===== src/rtl/magnetron_ctrl.sv =====
// -----------------------------------------------------------------------------
// magnetron_ctrl
// Clocked microwave-oven magnetron controller: cook-time countdown, power-level
// duty cycling and pause/resume, sitting between the front-panel buttons/door
// switch and the magnetron drive.
//
// Build option: define MAG_POWER_EN to enable power-level duty cycling. When it
// is left undefined the magnetron is driven for the whole of COOK and the
// power_in / duty counter logic is not built.
//
// Parameters
//   TIME_W    : width of the cook time in seconds
//   TICK_DIV  : clk cycles per one-second tick (>= 2)
//   POWER_MAX : full-power level and duty window length in ticks
//   PW_W      : width of the power level (must hold POWER_MAX)
// Ports
//   clk, rst          : clock, asynchronous active-high reset
//   startn            : start button, active low, acts on its falling edge
//   stopn, clearn     : stop / clear buttons, active low, level sensitive
//   door_closed       : 1 = door closed
//   time_load         : one-cycle strobe loading time_in and power_in
//   time_in, power_in : cook time (s) and power level (0..POWER_MAX)
//   mag_on            : registered magnetron enable
//   remaining         : seconds left
//   done              : high while in DONE
//   state             : IDLE=0, COOK=1, PAUSE=2, DONE=3
// -----------------------------------------------------------------------------
module magnetron_ctrl #(
    parameter int TIME_W    = 12,
    parameter int TICK_DIV  = 50_000_000,
    parameter int POWER_MAX = 10,
    parameter int PW_W      = 4
) (
    input  logic              clk,
    input  logic              rst,
    input  logic              startn,
    input  logic              stopn,
    input  logic              clearn,
    input  logic              door_closed,
    input  logic              time_load,
    input  logic [TIME_W-1:0] time_in,
    input  logic [PW_W-1:0]   power_in,
    output logic              mag_on,
    output logic [TIME_W-1:0] remaining,
    output logic              done,
    output logic [1:0]        state
);

    typedef enum logic [1:0] {
        IDLE  = 2'd0,
        COOK  = 2'd1,
        PAUSE = 2'd2,
        DONE  = 2'd3
    } state_t;

    localparam int             PS_W      = $clog2(TICK_DIV);
    localparam logic [PS_W-1:0] TICK_LAST = PS_W'(TICK_DIV - 1);

    state_t              state_r;
    logic [TIME_W-1:0]   remaining_r;
    logic [PS_W-1:0]     presc_r;
    logic                startn_q_r;
    logic                mag_on_r;
    logic                done_r;

    logic                start_ev_s;
    logic                rem_nz_s;
    // Duty condition for: staying on the current duty slot, the slot after a
    // tick, and a fresh start (duty count 0).
    logic                duty_now_s;
    logic                duty_tick_s;
    logic                duty_start_s;

    assign start_ev_s = startn_q_r & ~startn;
    assign rem_nz_s   = (remaining_r != {TIME_W{1'b0}});

`ifdef MAG_POWER_EN
    logic [PW_W-1:0]     power_r;
    logic [PW_W-1:0]     duty_r;
    logic [PW_W-1:0]     duty_inc_s;
    logic [PW_W-1:0]     pow_clamp_s;

    assign duty_inc_s   = (duty_r == PW_W'(POWER_MAX - 1)) ? {PW_W{1'b0}} : (duty_r + PW_W'(1));
    assign pow_clamp_s  = (power_in > PW_W'(POWER_MAX)) ? PW_W'(POWER_MAX) : power_in;
    assign duty_now_s   = (duty_r < power_r);
    assign duty_tick_s  = (duty_inc_s < power_r);
    assign duty_start_s = (power_r != {PW_W{1'b0}});
`else
    logic                unused_power_s;

    assign unused_power_s = ^{power_in, PW_W'(POWER_MAX)};
    assign duty_now_s     = 1'b1;
    assign duty_tick_s    = 1'b1;
    assign duty_start_s   = 1'b1;
`endif

    // Controller FSM with its counters; mag_on/done default low and are
    // raised only on paths whose next state is COOK/DONE.
    always_ff @(posedge clk or posedge rst) begin
        if (rst) begin
            state_r     <= IDLE;
            remaining_r <= {TIME_W{1'b0}};
            presc_r     <= {PS_W{1'b0}};
            startn_q_r  <= 1'b1;
            mag_on_r    <= 1'b0;
            done_r      <= 1'b0;
`ifdef MAG_POWER_EN
            power_r     <= PW_W'(POWER_MAX);
            duty_r      <= {PW_W{1'b0}};
`endif
        end else begin
            startn_q_r <= startn;
            mag_on_r   <= 1'b0;
            done_r     <= 1'b0;
            if (!clearn) begin
                state_r     <= IDLE;
                remaining_r <= {TIME_W{1'b0}};
                presc_r     <= {PS_W{1'b0}};
`ifdef MAG_POWER_EN
                power_r     <= PW_W'(POWER_MAX);
                duty_r      <= {PW_W{1'b0}};
`endif
            end else begin
                case (state_r)
                    IDLE: begin
                        // A held stop button outranks a start press.
                        if (start_ev_s && stopn && door_closed && rem_nz_s) begin
                            state_r  <= COOK;
                            presc_r  <= {PS_W{1'b0}};
                            mag_on_r <= duty_start_s;
`ifdef MAG_POWER_EN
                            duty_r   <= {PW_W{1'b0}};
`endif
                        end else if (time_load) begin
                            remaining_r <= time_in;
`ifdef MAG_POWER_EN
                            power_r     <= pow_clamp_s;
`endif
                        end else begin
                            state_r <= IDLE;
                        end
                    end
                    COOK: begin
                        if (!stopn || !door_closed) begin
                            // Counters freeze; resume continues from here.
                            state_r <= PAUSE;
                        end else if (presc_r == TICK_LAST) begin
                            presc_r <= {PS_W{1'b0}};
`ifdef MAG_POWER_EN
                            duty_r  <= duty_inc_s;
`endif
                            if (remaining_r <= TIME_W'(1)) begin
                                remaining_r <= {TIME_W{1'b0}};
                                state_r     <= DONE;
                                done_r      <= 1'b1;
                            end else begin
                                remaining_r <= remaining_r - TIME_W'(1);
                                mag_on_r    <= duty_tick_s;
                            end
                        end else begin
                            presc_r  <= presc_r + PS_W'(1);
                            mag_on_r <= duty_now_s;
                        end
                    end
                    PAUSE: begin
                        if (!stopn) begin
                            state_r     <= IDLE;
                            remaining_r <= {TIME_W{1'b0}};
                        end else if (start_ev_s && door_closed) begin
                            state_r  <= COOK;
                            mag_on_r <= duty_now_s;
                        end else begin
                            state_r <= PAUSE;
                        end
                    end
                    DONE: begin
                        if (!stopn || !door_closed) begin
                            state_r <= IDLE;
                        end else begin
                            done_r <= 1'b1;
                        end
                    end
                    default: begin
                        state_r <= IDLE;
                    end
                endcase
            end
        end
    end

    assign mag_on    = mag_on_r;
    assign remaining = remaining_r;
    assign done      = done_r;
    assign state     = state_r;

endmodule


===== config.mk =====
export PLATFORM = ihp-sg13g2
export DESIGN_NAME = magnetron_ctrl
export DESIGN_NICKNAME = d
export VERILOG_FILES = /design/src/rtl/magnetron_ctrl.sv
export SDC_FILE = /design/constraint.sdc
export NUM_CORES = 1
export LEC_CHECK = 0
export BUFFER_PORTS_ARGS = -buffer_cell sg13g2_buf_2
export CORE_ASPECT_RATIO = 1.5
export CORE_MARGIN = 22
export CORE_UTILIZATION = 52
export DETAILED_ROUTE_END_ITERATION = 10
export PLACE_DENSITY = 0.82
export SLEW_MARGIN = 20
export SYNTH_ARGS = -nofsm -noshare
export SYNTH_HDL_FRONTEND = slang
export SYNTH_SLANG_ARGS = --single-unit

===== constraint.sdc =====
create_clock -name clk -period 1.4 [get_ports clk]
set_input_delay 0.35 -clock clk [delete_from_list [all_inputs] [get_ports clk]]
set_output_delay 0.35 -clock clk [all_outputs]
set_load 0.05 [all_outputs]

==> impl_metrics.py, run 1 <==
metrics = {
    "worst_setup_path": {
        "criticalPathCategory": "register to register",
        "r2r_slack_ps": 20,
        "crit_family": "simple AND/OR/NAND/NOR gates",
        "worst-path-stages": 6,
        "reg2reg_depth": 6,
        "cp_slowest_stage_delay_ps": 260,
        "slowest_stage": "nand3_1",
        "worstReg2RegStart": "remaining[2]",
        "r2r_end": "remaining[5]",
        "worstSetupEndpointType": "register",
        "worstSetupStartpoint": "remaining[2]",
        "worstPathRequired_ps": 1520,
        "crit_path_end": "remaining[5]",
        "crit_buf_inv": 1,
        "cp_data_arrival_time_ps": 1490,
        "cp_max_fo": 4,
        "crit_chain": "nor4_2 > nand3_1 > a21o_2 > buf_8 > a221oi_1 > o21ai_1",
        "start_kind": "register",
    },
    "floorplanning": {
        "fp.dieH_um": 165,
        "die_x_um": 125,
        "n_tap_cell": 0,
        "dieArea_sq_mm": 0.0207,
        "num_io_pins": 39,
        "row_count": 31,
        "core_area_sq_mm": 0.00945,
        "start_util_pct": 54.1,
    },
    "pwr": {
        "peakVddDrop_mv": 4.18,
        "p_sw_share_pct": 21.4,
        "leakage_nw": 231,
        "clockPowerShare_pct": 20.8,
        "p_int_mw": 2.11,
        "combPwrFrac_pct": 15.0,
        "p_seq_share_pct": 64.2,
        "powerDensity_mw_per_mm2": 431,
        "p_switching_uw": 576,
    },
    "sta": {
        "layout_setup_ws_ps": 23.3,
        "slew_headroom_pct": 86.4,
        "worst_pin_slew_ps": 340,
        "drv_fanout": 0,
        "min_period_over_period_pct": 98.3,
        "drv_slew": 0,
        "clock.fmax_ghz": 0.726,
        "final.setup_skew_ps": 7.39,
        "hold_ws_ps": 230,
        "period_needed_ps": 1380,
        "setup_viol": 0,
        "hold_viol": 0,
        "rsz0062_at_grt": "true",
    },
    "yosys": {
        "synth_common_cells": "o21ai_1 (47), dfrbpq_1 (43), nand3_1 (35), nor2_1 (27), nand4_1 (24)",
        "ys.flop_type": "dfrbpq_1",
        "yosysWarnings": 1,
        "ys_seq_area_share_pct": 41.2,
        "synth.net_count": 373,
        "syn_area_per_cell_sq_um": 14.6,
        "synth_top_cell_area_share_pct": 41.2,
        "synth_area_sq_mm": 0.00511,
        "synth.distinct_cells": 30,
        "synth_seq_cells": 43,
        "ys_top_cells_by_area": "dfrbpq_1 (41%), o21ai_1 (8.3%), nand3_1 (6.2%)",
        "syn_inst": 350,
        "synth.largest_area_cell": "dfrbpq_1",
        "synth_most_common_cell": "o21ai_1",
    },
    "drt": {
        "viasPerCell": 6.85,
        "wirelength_mm": 11.8,
        "drc": 0,
        "ant_nets": 0,
        "dr_wl_metal3_mm": 4.28,
        "drt_iter0_drc": 340,
        "route.vias.total": 3247,
        "route.metal4.wl_mm": 1.16,
        "post_drt_wl_per_cell_um": 24.9,
        "dr.pass1.iters": 4,
        "top_layer": "Metal5",
        "drt-metal2-wl_mm": 6.33,
    },
    "grt": {
        "grtUsageTotal_pct": 8.10,
        "overflow": 0,
        "grt_pass1_vias": 3000,
        "grt_start_max_net_pins": 9,
        "antenna_found_initial": 0,
        "grt_pass1_wl_mm": 18.8,
    },
    "clocking": {
        "clock_latency_ps": 230,
        "hold_buffers": 0,
        "ctsRootBufferMaster": "buf_4",
        "cts_inserted_buffers": 9,
        "clockBufferDepth": 2,
        "htreeDepth": 3,
        "cts_tree": "built",
        "clk_pin_slew_ps": 50,
        "cts.sinks": 43,
    },
    "layout": {
        "nets": 492,
        "seq_area_sq_mm": 0.00212,
        "multi_input_area_sq_mm": 0.00279,
        "drive_gt1_share_pct": 16.2,
        "area_delta_synth_final_pct": 21.9,
        "antenna_cells": 0,
        "num-fill-cells": 481,
    },
    "status": {
        "outcome": "complete, no violations",
    },
    "placement": {
        "hpwl_mm": 9.21,
        "gp_congestion": 0.540,
        "io_buffers": 34,
        "place_ws_ps": -98.2,
    },
    "min_path": {
        "hold_path.class": "input pin to register",
    },
    "job": {
        "maxCapViolations": 0,
    },
}
[sequential cells by signal (all words and copies together), names as in the netlist]
register	flops
presc_r	26
remaining	12
state	2
done	1
mag_on	1
startn_q_r	1
[worst min-delay path by stage]
stage	from	to	slack, ps	depth (start not counted)
after CTS	startn	startn_q_r	220	2
after global routing	startn	startn_q_r	210	2
after global placement	presc_r[12]	presc_r[12]	300	2
after floorplan	presc_r[12]	presc_r[12]	280	2
final	startn	startn_q_r	230	2
after detailed placement	presc_r[12]	presc_r[12]	300	2
[per-layer routing]
layer,vias up,global-route usage [%]
Metal1,1589,-
Metal2,1457,23.6
Metal3,198,10.0
Metal4,3,0.871
Metal5,-,0
[through the flow]
step                      power, mW  instance area (sq um)  utilization (%)  setup TNS [ps]  cells
after floorplan                1.97                   5120                -               0    350
after global placement         2.11                   5930             62.7            -628    449
after detailed placement       2.12                   5930             62.7            -888    449
after CTS                      2.68                   6100             64.6               0    465
after global routing           2.79                   6230             65.9           -98.8    474
final                          2.68                   6230             65.9               0    474
[cell usage in the layout (no fill, tap or decap), types with 3 or more instances in the layout]
| cell | instances |
|---|---|
| a21o_1 | 8 |
| nor3_1 | 12 |
| a22oi_1 | 7 |
| o21ai_1 | 47 |
| a221oi_1 | 13 |
| or2_1 | 4 |
| nand3_1 | 35 |
| buf_4 | 14 |
| nand4_1 | 24 |
| nor2b_1 | 11 |
| nor2_1 | 27 |
| nand3b_1 | 7 |
| dfrbpq_2 | 7 |
| inv_1 | 21 |
| buf_2 | 44 |
| and2_1 | 11 |
| dfrbpq_1 | 36 |
| and3_1 | 5 |
| and4_1 | 5 |
| xor2_1 | 3 |
| nand2_1 | 16 |
| nor4_2 | 5 |
| nor4_1 | 8 |
| a21oi_1 | 14 |
| buf_1 | 76 |
| or3_1 | 3 |
[logic make-up (layout without fill, tap and decap cells)]
group,Yosys count,count (layout),share of synthesized area (%)
AO/OA/AOI/OAI,92,92,18.7
AND/OR/NAND/NOR,176,176,33.6
multiplexers,1,1,0.355
flip-flops,43,43,41.2
XOR/XNOR,5,5,1.42
buffers and inverters,33,157,4.65
[area by class of cell]
| class | instances | area share (%) |
|---|---|---|
| Timing Repair Buffer | 125 | 17.0 |
| Clock buffer | 11 | 2.33 |
| Multi-Input combinational cell | 274 | 44.8 |
| Sequential cell | 43 | 34.0 |
| Inverter | 16 | 1.40 |
| Clock inverter | 5 | 0.437 |
[worst reg2reg max path, stage by stage, from the launching register on]
cell and delay (ps):
dfrbpq_1 200, nor4_2 240, nand3_1 260, a21o_2 220, buf_8 90, a221oi_1 170, o21ai_1 70
[power groups by stage]
| stage | Sequential [mW] | Clock (mW) | Combinational [mW] |
|---|---|---|---|
| after floorplan | 1.80 | 0 | 0.174 |
| after global placement | 1.74 | 0 | 0.373 |
| after detailed placement | 1.74 | 0 | 0.380 |
| after CTS | 1.72 | 0.575 | 0.381 |
| after global routing | 1.72 | 0.634 | 0.435 |
| final | 1.72 | 0.559 | 0.403 |
[repair_timing]
action                     4_1_cts  5_1_grt
setup endpoints to repair        0       25
hold endpoints to repair         0        0
gates resized for setup          0       10
setup buffers                    0       10
No activity file was read; power rests on OpenSTA's default activity.
==> inputs of run 2 (changes only) <==
--- a/config.mk
+++ b/config.mk
@@ -10,7 +10,7 @@
 export CORE_MARGIN = 22
 export CORE_UTILIZATION = 52
 export DETAILED_ROUTE_END_ITERATION = 10
-export PLACE_DENSITY = 0.82
+export PLACE_DENSITY = 0.79
 export SLEW_MARGIN = 20
 export SYNTH_ARGS = -nofsm -noshare
 export SYNTH_HDL_FRONTEND = slang
==> constraint.sdc (replaced) <==
create_clock -name clk -period 1.5 [get_ports clk]
set_input_delay 0.075 -clock clk [delete_from_list [all_inputs] [get_ports clk]]
set_output_delay 0.075 -clock clk [all_outputs]
set_load 0.05 [all_outputs]
==> run 2 against run 1 <==
  * Cell area decreased by 3.9%
  * Die area did not move
  * Global-route usage is 0.17 points higher
  * Cell count down 5.5%
  * Sequential power shrank 6%
  * Non-clock buffer count is 24 lower
  * Sequential share of layout area rose by 1.2 points
  * Register-to-register slack improved by 30 ps
  * Hold slack got worse by 180 ps
  * Clock power fell by 11%
  * Utilization decreased by 2.6 points
  * Largest cell class unchanged
  * Largest power group unchanged
  * Highest routed layer is now Metal4
==> impl_metrics.py, run 2 (synthesis results as in run 1) <==
metrics = {
    "status": {
        "outcome": "complete, no violations",
    },
    "drt": {
        "post_drt_wl_per_cell_um": 26.5,
        "route.vias.total": 3120,
        "ant_nets": 0,
        "viasPerCell": 6.96,
        "wirelength_mm": 11.9,
        "drc": 0,
        "drt_iter0_drc": 239,
        "dr.pass1.iters": 4,
    },
    "grt": {
        "antenna_found_initial": 0,
        "grt_start_max_net_pins": 9,
        "grt_pass1_vias": 2935,
        "overflow": 0,
        "grt_pass1_wl_mm": 19.0,
        "grtUsageTotal_pct": 8.27,
    },
    "floorplanning": {
        "die_x_um": 125,
        "core_area_sq_mm": 0.00945,
        "start_util_pct": 54.1,
        "row_count": 31,
        "num_io_pins": 39,
        "n_tap_cell": 0,
        "dieArea_sq_mm": 0.0207,
        "fp.dieH_um": 165,
    },
    "layout": {
        "mostFrequentLayoutCell": "buf_1",
        "largest_reg_flops": 26,
        "drive_gt1_share_pct": 14.3,
        "final_cell_mix": "buf_1 (53), o21ai_1 (47), buf_2 (44)",
        "layout.cells.non_filler": 448,
        "antenna_cells": 0,
        "area_delta_synth_final_pct": 17.2,
        "nets": 468,
        "final_util_pct": 63.3,
        "largest-register": "presc_r",
        "num-fill-cells": 505,
    },
    "placement": {
        "hpwl_mm": 9.39,
        "gp_congestion": 0.521,
        "place_ws_ps": -12.3,
        "dp_cells": 430,
        "io_buffers": 34,
    },
    "clocking": {
        "clk_pin_slew_ps": 50,
        "clockBufferDepth": 2,
        "clock_latency_ps": 230,
        "cts_tree": "built",
        "htreeDepth": 3,
        "ctsRootBufferMaster": "buf_4",
        "cts_inserted_buffers": 9,
        "cts.sinks": 43,
    },
    "pwr": {
        "peakVddDrop_mv": 5.34,
        "p_switching_uw": 526,
        "p_sw_share_pct": 21.4,
        "powerDensity_mw_per_mm2": 411,
        "combPwrFrac_pct": 14.4,
        "leakage_nw": 244,
        "p_seq_share_pct": 65.3,
        "clockPowerShare_pct": 20.3,
        "p_int_mw": 1.93,
    },
    "sta": {
        "min_period_over_period_pct": 96.5,
        "setup_viol": 0,
        "final.setup_skew_ps": 2.31,
        "period_needed_ps": 1450,
        "clock.fmax_ghz": 0.691,
        "slew_headroom_pct": 85.5,
        "worst_pin_slew_ps": 365,
        "layout_setup_ws_ps": 52.0,
        "hold_ws_ps": 53.1,
        "drv_fanout": 0,
        "drv_slew": 0,
        "hold_viol": 0,
        "timing.setup.tns_ps": 0,
    },
    "job": {
        "maxCapViolations": 0,
    },
    "worst_setup_path": {
        "worstPathRequired_ps": 1620,
        "worstSetupEndpointType": "register",
        "criticalPathCategory": "register to register",
        "r2r_slack_ps": 50,
        "start_kind": "register",
        "reg2reg_depth": 8,
        "cp_data_arrival_time_ps": 1570,
        "cp_max_fo": 6,
    },
    "min_path": {
        "hold_depth": 3,
        "hold_path.class": "input pin to register",
    },
}
## run 2: changes by cell type in the layout (fill, tap and decap cells not counted), sizes merged
cell	change
buf	-27
dlygate4sd3	+1
## run 2: per-layer routing
metal   routed length, um  track usage [%]
Metal5                  0                0
Metal4                950            0.894
Metal3               4350             9.58
Metal2               6570             25.0
## run 2: power groups by stage
| stage | sequential (mW) | combinational (mW) | clock, mW |
|---|---|---|---|
| after detailed placement | 1.63 | 0.343 | 0 |
| final | 1.61 | 0.354 | 0.499 |
| after global routing | 1.61 | 0.384 | 0.557 |
| after floorplan | 1.68 | 0.162 | 0 |
| after global placement | 1.63 | 0.335 | 0 |
| after CTS | 1.61 | 0.346 | 0.512 |
## run 2: repair_timing
item                                    4_1_cts  5_1_grt
pin swaps                                     1        2
endpoints found under the hold margin         1        0
hold buffers                                  1        0
gates resized for setup                       0        6
endpoints found under the setup margin        5       25
setup buffers                                 1        2
## run 2: worst paths after layout
| check | startpoint | end |
|---|---|---|
| worst max-delay path | presc_r[23] | remaining[8] |
| worst min-delay path | time_in[7] | remaining[7] |
| worst max register to register | presc_r[23] | remaining[8] |
| worst min register to register | presc_r[6] | presc_r[6] |
| max in group asynchronous | rst | state[1] |
| min in group asynchronous | rst | remaining[2] |
## run 2: through the flow
step	area [sq um]	power [mW]
floorplan	5110	1.84
global placement	5750	1.96
detailed placement	5750	1.97
CTS	5930	2.46
global route	5980	2.55
finish	5980	2.46
## run 2: cell type report
cell class | count | area (sq um) | share of cell area (%)
repair buffers | 101 | 844 | 14.1
multi-input cells | 274 | 2790 | 46.6
flip-flops and latches | 43 | 2110 | 35.2
clock inverters | 5 | 27.2 | 0.455
clock buffers | 9 | 131 | 2.18
inverters | 16 | 87.1 | 1.46
## run 2: worst max-delay path, stage by stage (launching register included)
cell and delay [ps]:
dfrbpq_1 200, nand4_1 130, buf_1 150, nor4_2 170, nand4_1 140, buf_2 130, buf_2 120, a221oi_1 190
a21o_1 120
==> inputs of run 3 (changes only) <==
--- a/config.mk
+++ b/config.mk
@@ -5,12 +5,13 @@
 export SDC_FILE = /design/constraint.sdc
 export NUM_CORES = 1
 export LEC_CHECK = 0
+export ABC_AREA = 1
 export BUFFER_PORTS_ARGS = -buffer_cell sg13g2_buf_2
 export CORE_ASPECT_RATIO = 1.5
 export CORE_MARGIN = 22
 export CORE_UTILIZATION = 52
 export DETAILED_ROUTE_END_ITERATION = 10
-export PLACE_DENSITY = 0.79
+export PLACE_DENSITY = 0.8
 export SLEW_MARGIN = 20
 export SYNTH_ARGS = -nofsm -noshare
 export SYNTH_HDL_FRONTEND = slang
==> constraint.sdc (replaced) <==
create_clock -name clk -period 1.7 [get_ports clk]
set_input_delay 0.085 -clock clk [delete_from_list [all_inputs] [get_ports clk]]
set_output_delay 0.085 -clock clk [all_outputs]
set_load 0.05 [all_outputs]
==> run 3 against run 2 <==
  * Clock skew increased by 3.2 ps
  * Clock-buffer cell count unchanged
  * Total power decreased by 6.7%
  * Sequential power decreased by 9%
  * Highest routed layer is now Metal5
  * Global-route usage decreased by 1.8 points
  * Clock power decreased by 12%
  * Setup slack improved by 28 ps
  * Cell area decreased by 11%
  * Synthesized cell count decreased by 4.3%
  * Critical path depth increased by 3
==> impl_metrics.py, run 3 <==
metrics = {
    "status": {
        "outcome": "complete, no violations",
    },
    "yosys": {
        "synth_common_cells": "inv_1 (53), nand2_1 (49), dfrbpq_1 (43), o21ai_1 (38), nor2_1 (32)",
        "synth.net_count": 358,
        "ys_seq_area_share_pct": 46.3,
        "syn_area_per_cell_sq_um": 13.6,
        "yosysWarnings": 1,
        "synth_area_sq_mm": 0.00455,
        "synth.largest_area_cell": "dfrbpq_1",
        "synth_top_cell_area_share_pct": 46.3,
        "synth.distinct_cells": 28,
        "ys_top_cells_by_area": "dfrbpq_1 (46%), nand2_1 (7.8%), o21ai_1 (7.6%)",
        "syn_inst": 335,
        "synth_most_common_cell": "inv_1",
        "synth_seq_cells": 43,
        "ys.flop_type": "dfrbpq_1",
    },
    "placement": {
        "hpwl_mm": 6.59,
        "gp_congestion": 0.530,
        "dp_cells": 392,
        "io_buffers": 34,
    },
    "worst_setup_path": {
        "r2r_slack_ps": 80,
        "cp_slowest_stage_delay_ps": 220,
        "worstSetupEndpointType": "register",
        "slowest_stage": "dfrbpq_1",
        "worstPathRequired_ps": 1790,
        "worstSetupStartpoint": "remaining[5]",
        "crit_buf_inv": 2,
        "cp_data_arrival_time_ps": 1710,
        "cp_max_fo": 7,
        "crit_family": "simple AND/OR/NAND/NOR gates",
        "criticalPathCategory": "register to register",
        "crit_chain": "nor2_1 > nand3_1 > nor2_2 > nand3_1 > nand2_1 > nand4_1 > nand2_1 > buf_2 > buf_1 > a21oi_1 > o21ai_1",
        "start_kind": "register",
        "worstReg2RegStart": "remaining[5]",
        "reg2reg_depth": 11,
        "r2r_end": "presc_r[6]",
    },
    "min_path": {
        "hold_path_startpoint": "clearn",
        "hold_path.class": "input pin to register",
        "hold_depth": 3,
        "hold-path-endpoint": "mag_on",
    },
    "grt": {
        "grt_pass1_vias": 2345,
        "grt_start_max_net_pins": 9,
        "overflow": 0,
        "antenna_found_initial": 0,
        "grtUsageTotal_pct": 6.49,
        "grt_pass1_wl_mm": 14.0,
    },
    "layout": {
        "area_delta_synth_final_pct": 17.0,
        "drive_gt1_share_pct": 17.4,
        "antenna_cells": 0,
        "final_util_pct": 61.9,
        "layout.cells.non_filler": 419,
        "final_cell_mix": "inv_1 (58), nand2_1 (47), dfrbpq_1 (43)",
        "mostFrequentLayoutCell": "inv_1",
        "nets": 439,
        "largest-register": "presc_r",
        "largest_reg_flops": 26,
    },
    "drt": {
        "drt_iter0_drc": 170,
        "route.metal4.wl_um": 441,
        "viasPerCell": 6.02,
        "route.vias.total": 2522,
        "ant_nets": 0,
        "wirelength_mm": 8.83,
        "dr_wl_metal3_mm": 3.47,
        "post_drt_wl_per_cell_um": 21.1,
        "dr.pass1.iters": 4,
        "drc": 0,
        "drt-metal2-wl_mm": 4.92,
    },
    "clocking": {
        "htreeDepth": 3,
        "cts.sinks": 43,
        "cts_inserted_buffers": 9,
        "ctsRootBufferMaster": "buf_4",
        "cts_tree": "built",
        "clk_pin_slew_ps": 50,
        "clockBufferDepth": 2,
        "clock_latency_ps": 230,
    },
    "floorplanning": {
        "n_tap_cell": 0,
        "fp.dieH_um": 159,
        "die_x_um": 120,
        "dieArea_sq_mm": 0.0191,
        "core_area_sq_mm": 0.00860,
        "num_io_pins": 39,
        "row_count": 30,
        "start_util_pct": 52.9,
    },
    "pwr": {
        "peakVddDrop_mv": 5.65,
        "leakage_nw": 225,
        "powerDensity_mw_per_mm2": 431,
    },
    "sta": {
        "period_needed_ps": 1620,
        "min_period_over_period_pct": 95.3,
        "drv_fanout": 0,
        "hold_viol": 0,
        "setup_viol": 0,
        "worst_pin_slew_ps": 247,
        "final.setup_skew_ps": 5.46,
        "clock.fmax_ghz": 0.617,
        "drv_slew": 0,
        "slew_headroom_pct": 90.2,
    },
    "job": {
        "maxCapViolations": 0,
    },
}
[run 3: cell count changes after synthesis, sizes merged, moves of 12 or more]
cell    previous run  this run
nand3             35        16
a21oi             15        27
a221oi            13         1
nand2             17        52
nand2b             0        12
inv               16        56
nand4             24        10
[run 3: power breakdown]
part / switching [mW] / internal (mW)
Combinational: 0.253 / 0.133
Sequential: 0.0356 / 1.43
Clock: 0.236 / 0.203
Total: 0.525 / 1.77
[run 3: through the flow]
step / TNS (ps) / hold WS [ps] / instance area [sq um] / worst slack (ps) / power (mW)
after floorplan: 0 / 144 / 4550 / 125 / 1.74
final: 0 / 79.9 / 5320 / 80.2 / 2.29
after CTS: 0 / 65.8 / 5200 / 22.8 / 2.29
after detailed placement: 0 / 216 / 5020 / 51.8 / 1.86
after global routing: -159 / 74.4 / 5320 / -58.3 / 2.38
after global placement: 0 / 207 / 5020 / 98.0 / 1.85
[run 3: worst register-to-register path, stage by stage (launching register included)]
cell and delay, ps:
dfrbpq_1 220, nor2_1 70, nand3_1 150, nor2_2 100, nand3_1 180, nand2_1 70
nand4_1 130, nand2_1 90, buf_2 140, buf_1 130, a21oi_1 70, o21ai_1 130
[run 3: cell families (layout without fill, tap and decap cells)]
family / after synthesis / in the layout / share of synthesized area, %
and+or+nand+nor: 150 / 150 / 28.3
AOI/OAI and AO/OA: 76 / 76 / 15.8
buffers and inverters: 62 / 146 / 8.34
DFF: 43 / 43 / 46.3
xor gates and xnor gates: 4 / 4 / 1.28
[run 3: worst max-delay path by stage]
stage          depth (start not counted)  slack [ps]           end
2_1_floorplan                         10         130   presc_r[12]
3_3_place_gp                          11         100  remaining[4]
3_5_place_dp                          11          50  remaining[3]
4_1_cts                               11          20  remaining[3]
5_1_grt                               11         -60    presc_r[6]
6_report                              11          80    presc_r[6]
[run 3: per-layer routing]
layer	track usage, %	share of wire (%)
Metal2	17.8	56
Metal3	9.09	39
Metal5	0	0.023
Metal4	0	5.0
[run 3: what timing repair did]
item                                    CTS  global route
endpoints found under the setup margin    0            35
setup buffers                             0            12
hold buffers                              1             0
endpoints found under the hold margin     1             0
gates resized for setup                   0             9
[run 3: final cells by class]
type	count	area, sq um
timing repair buffer	76	644
multi-input combinational	230	2100
clock inverter	5	27.2
sequential	43	2110
clock buffer	9	131
inverter	56	318
fill	475	3280
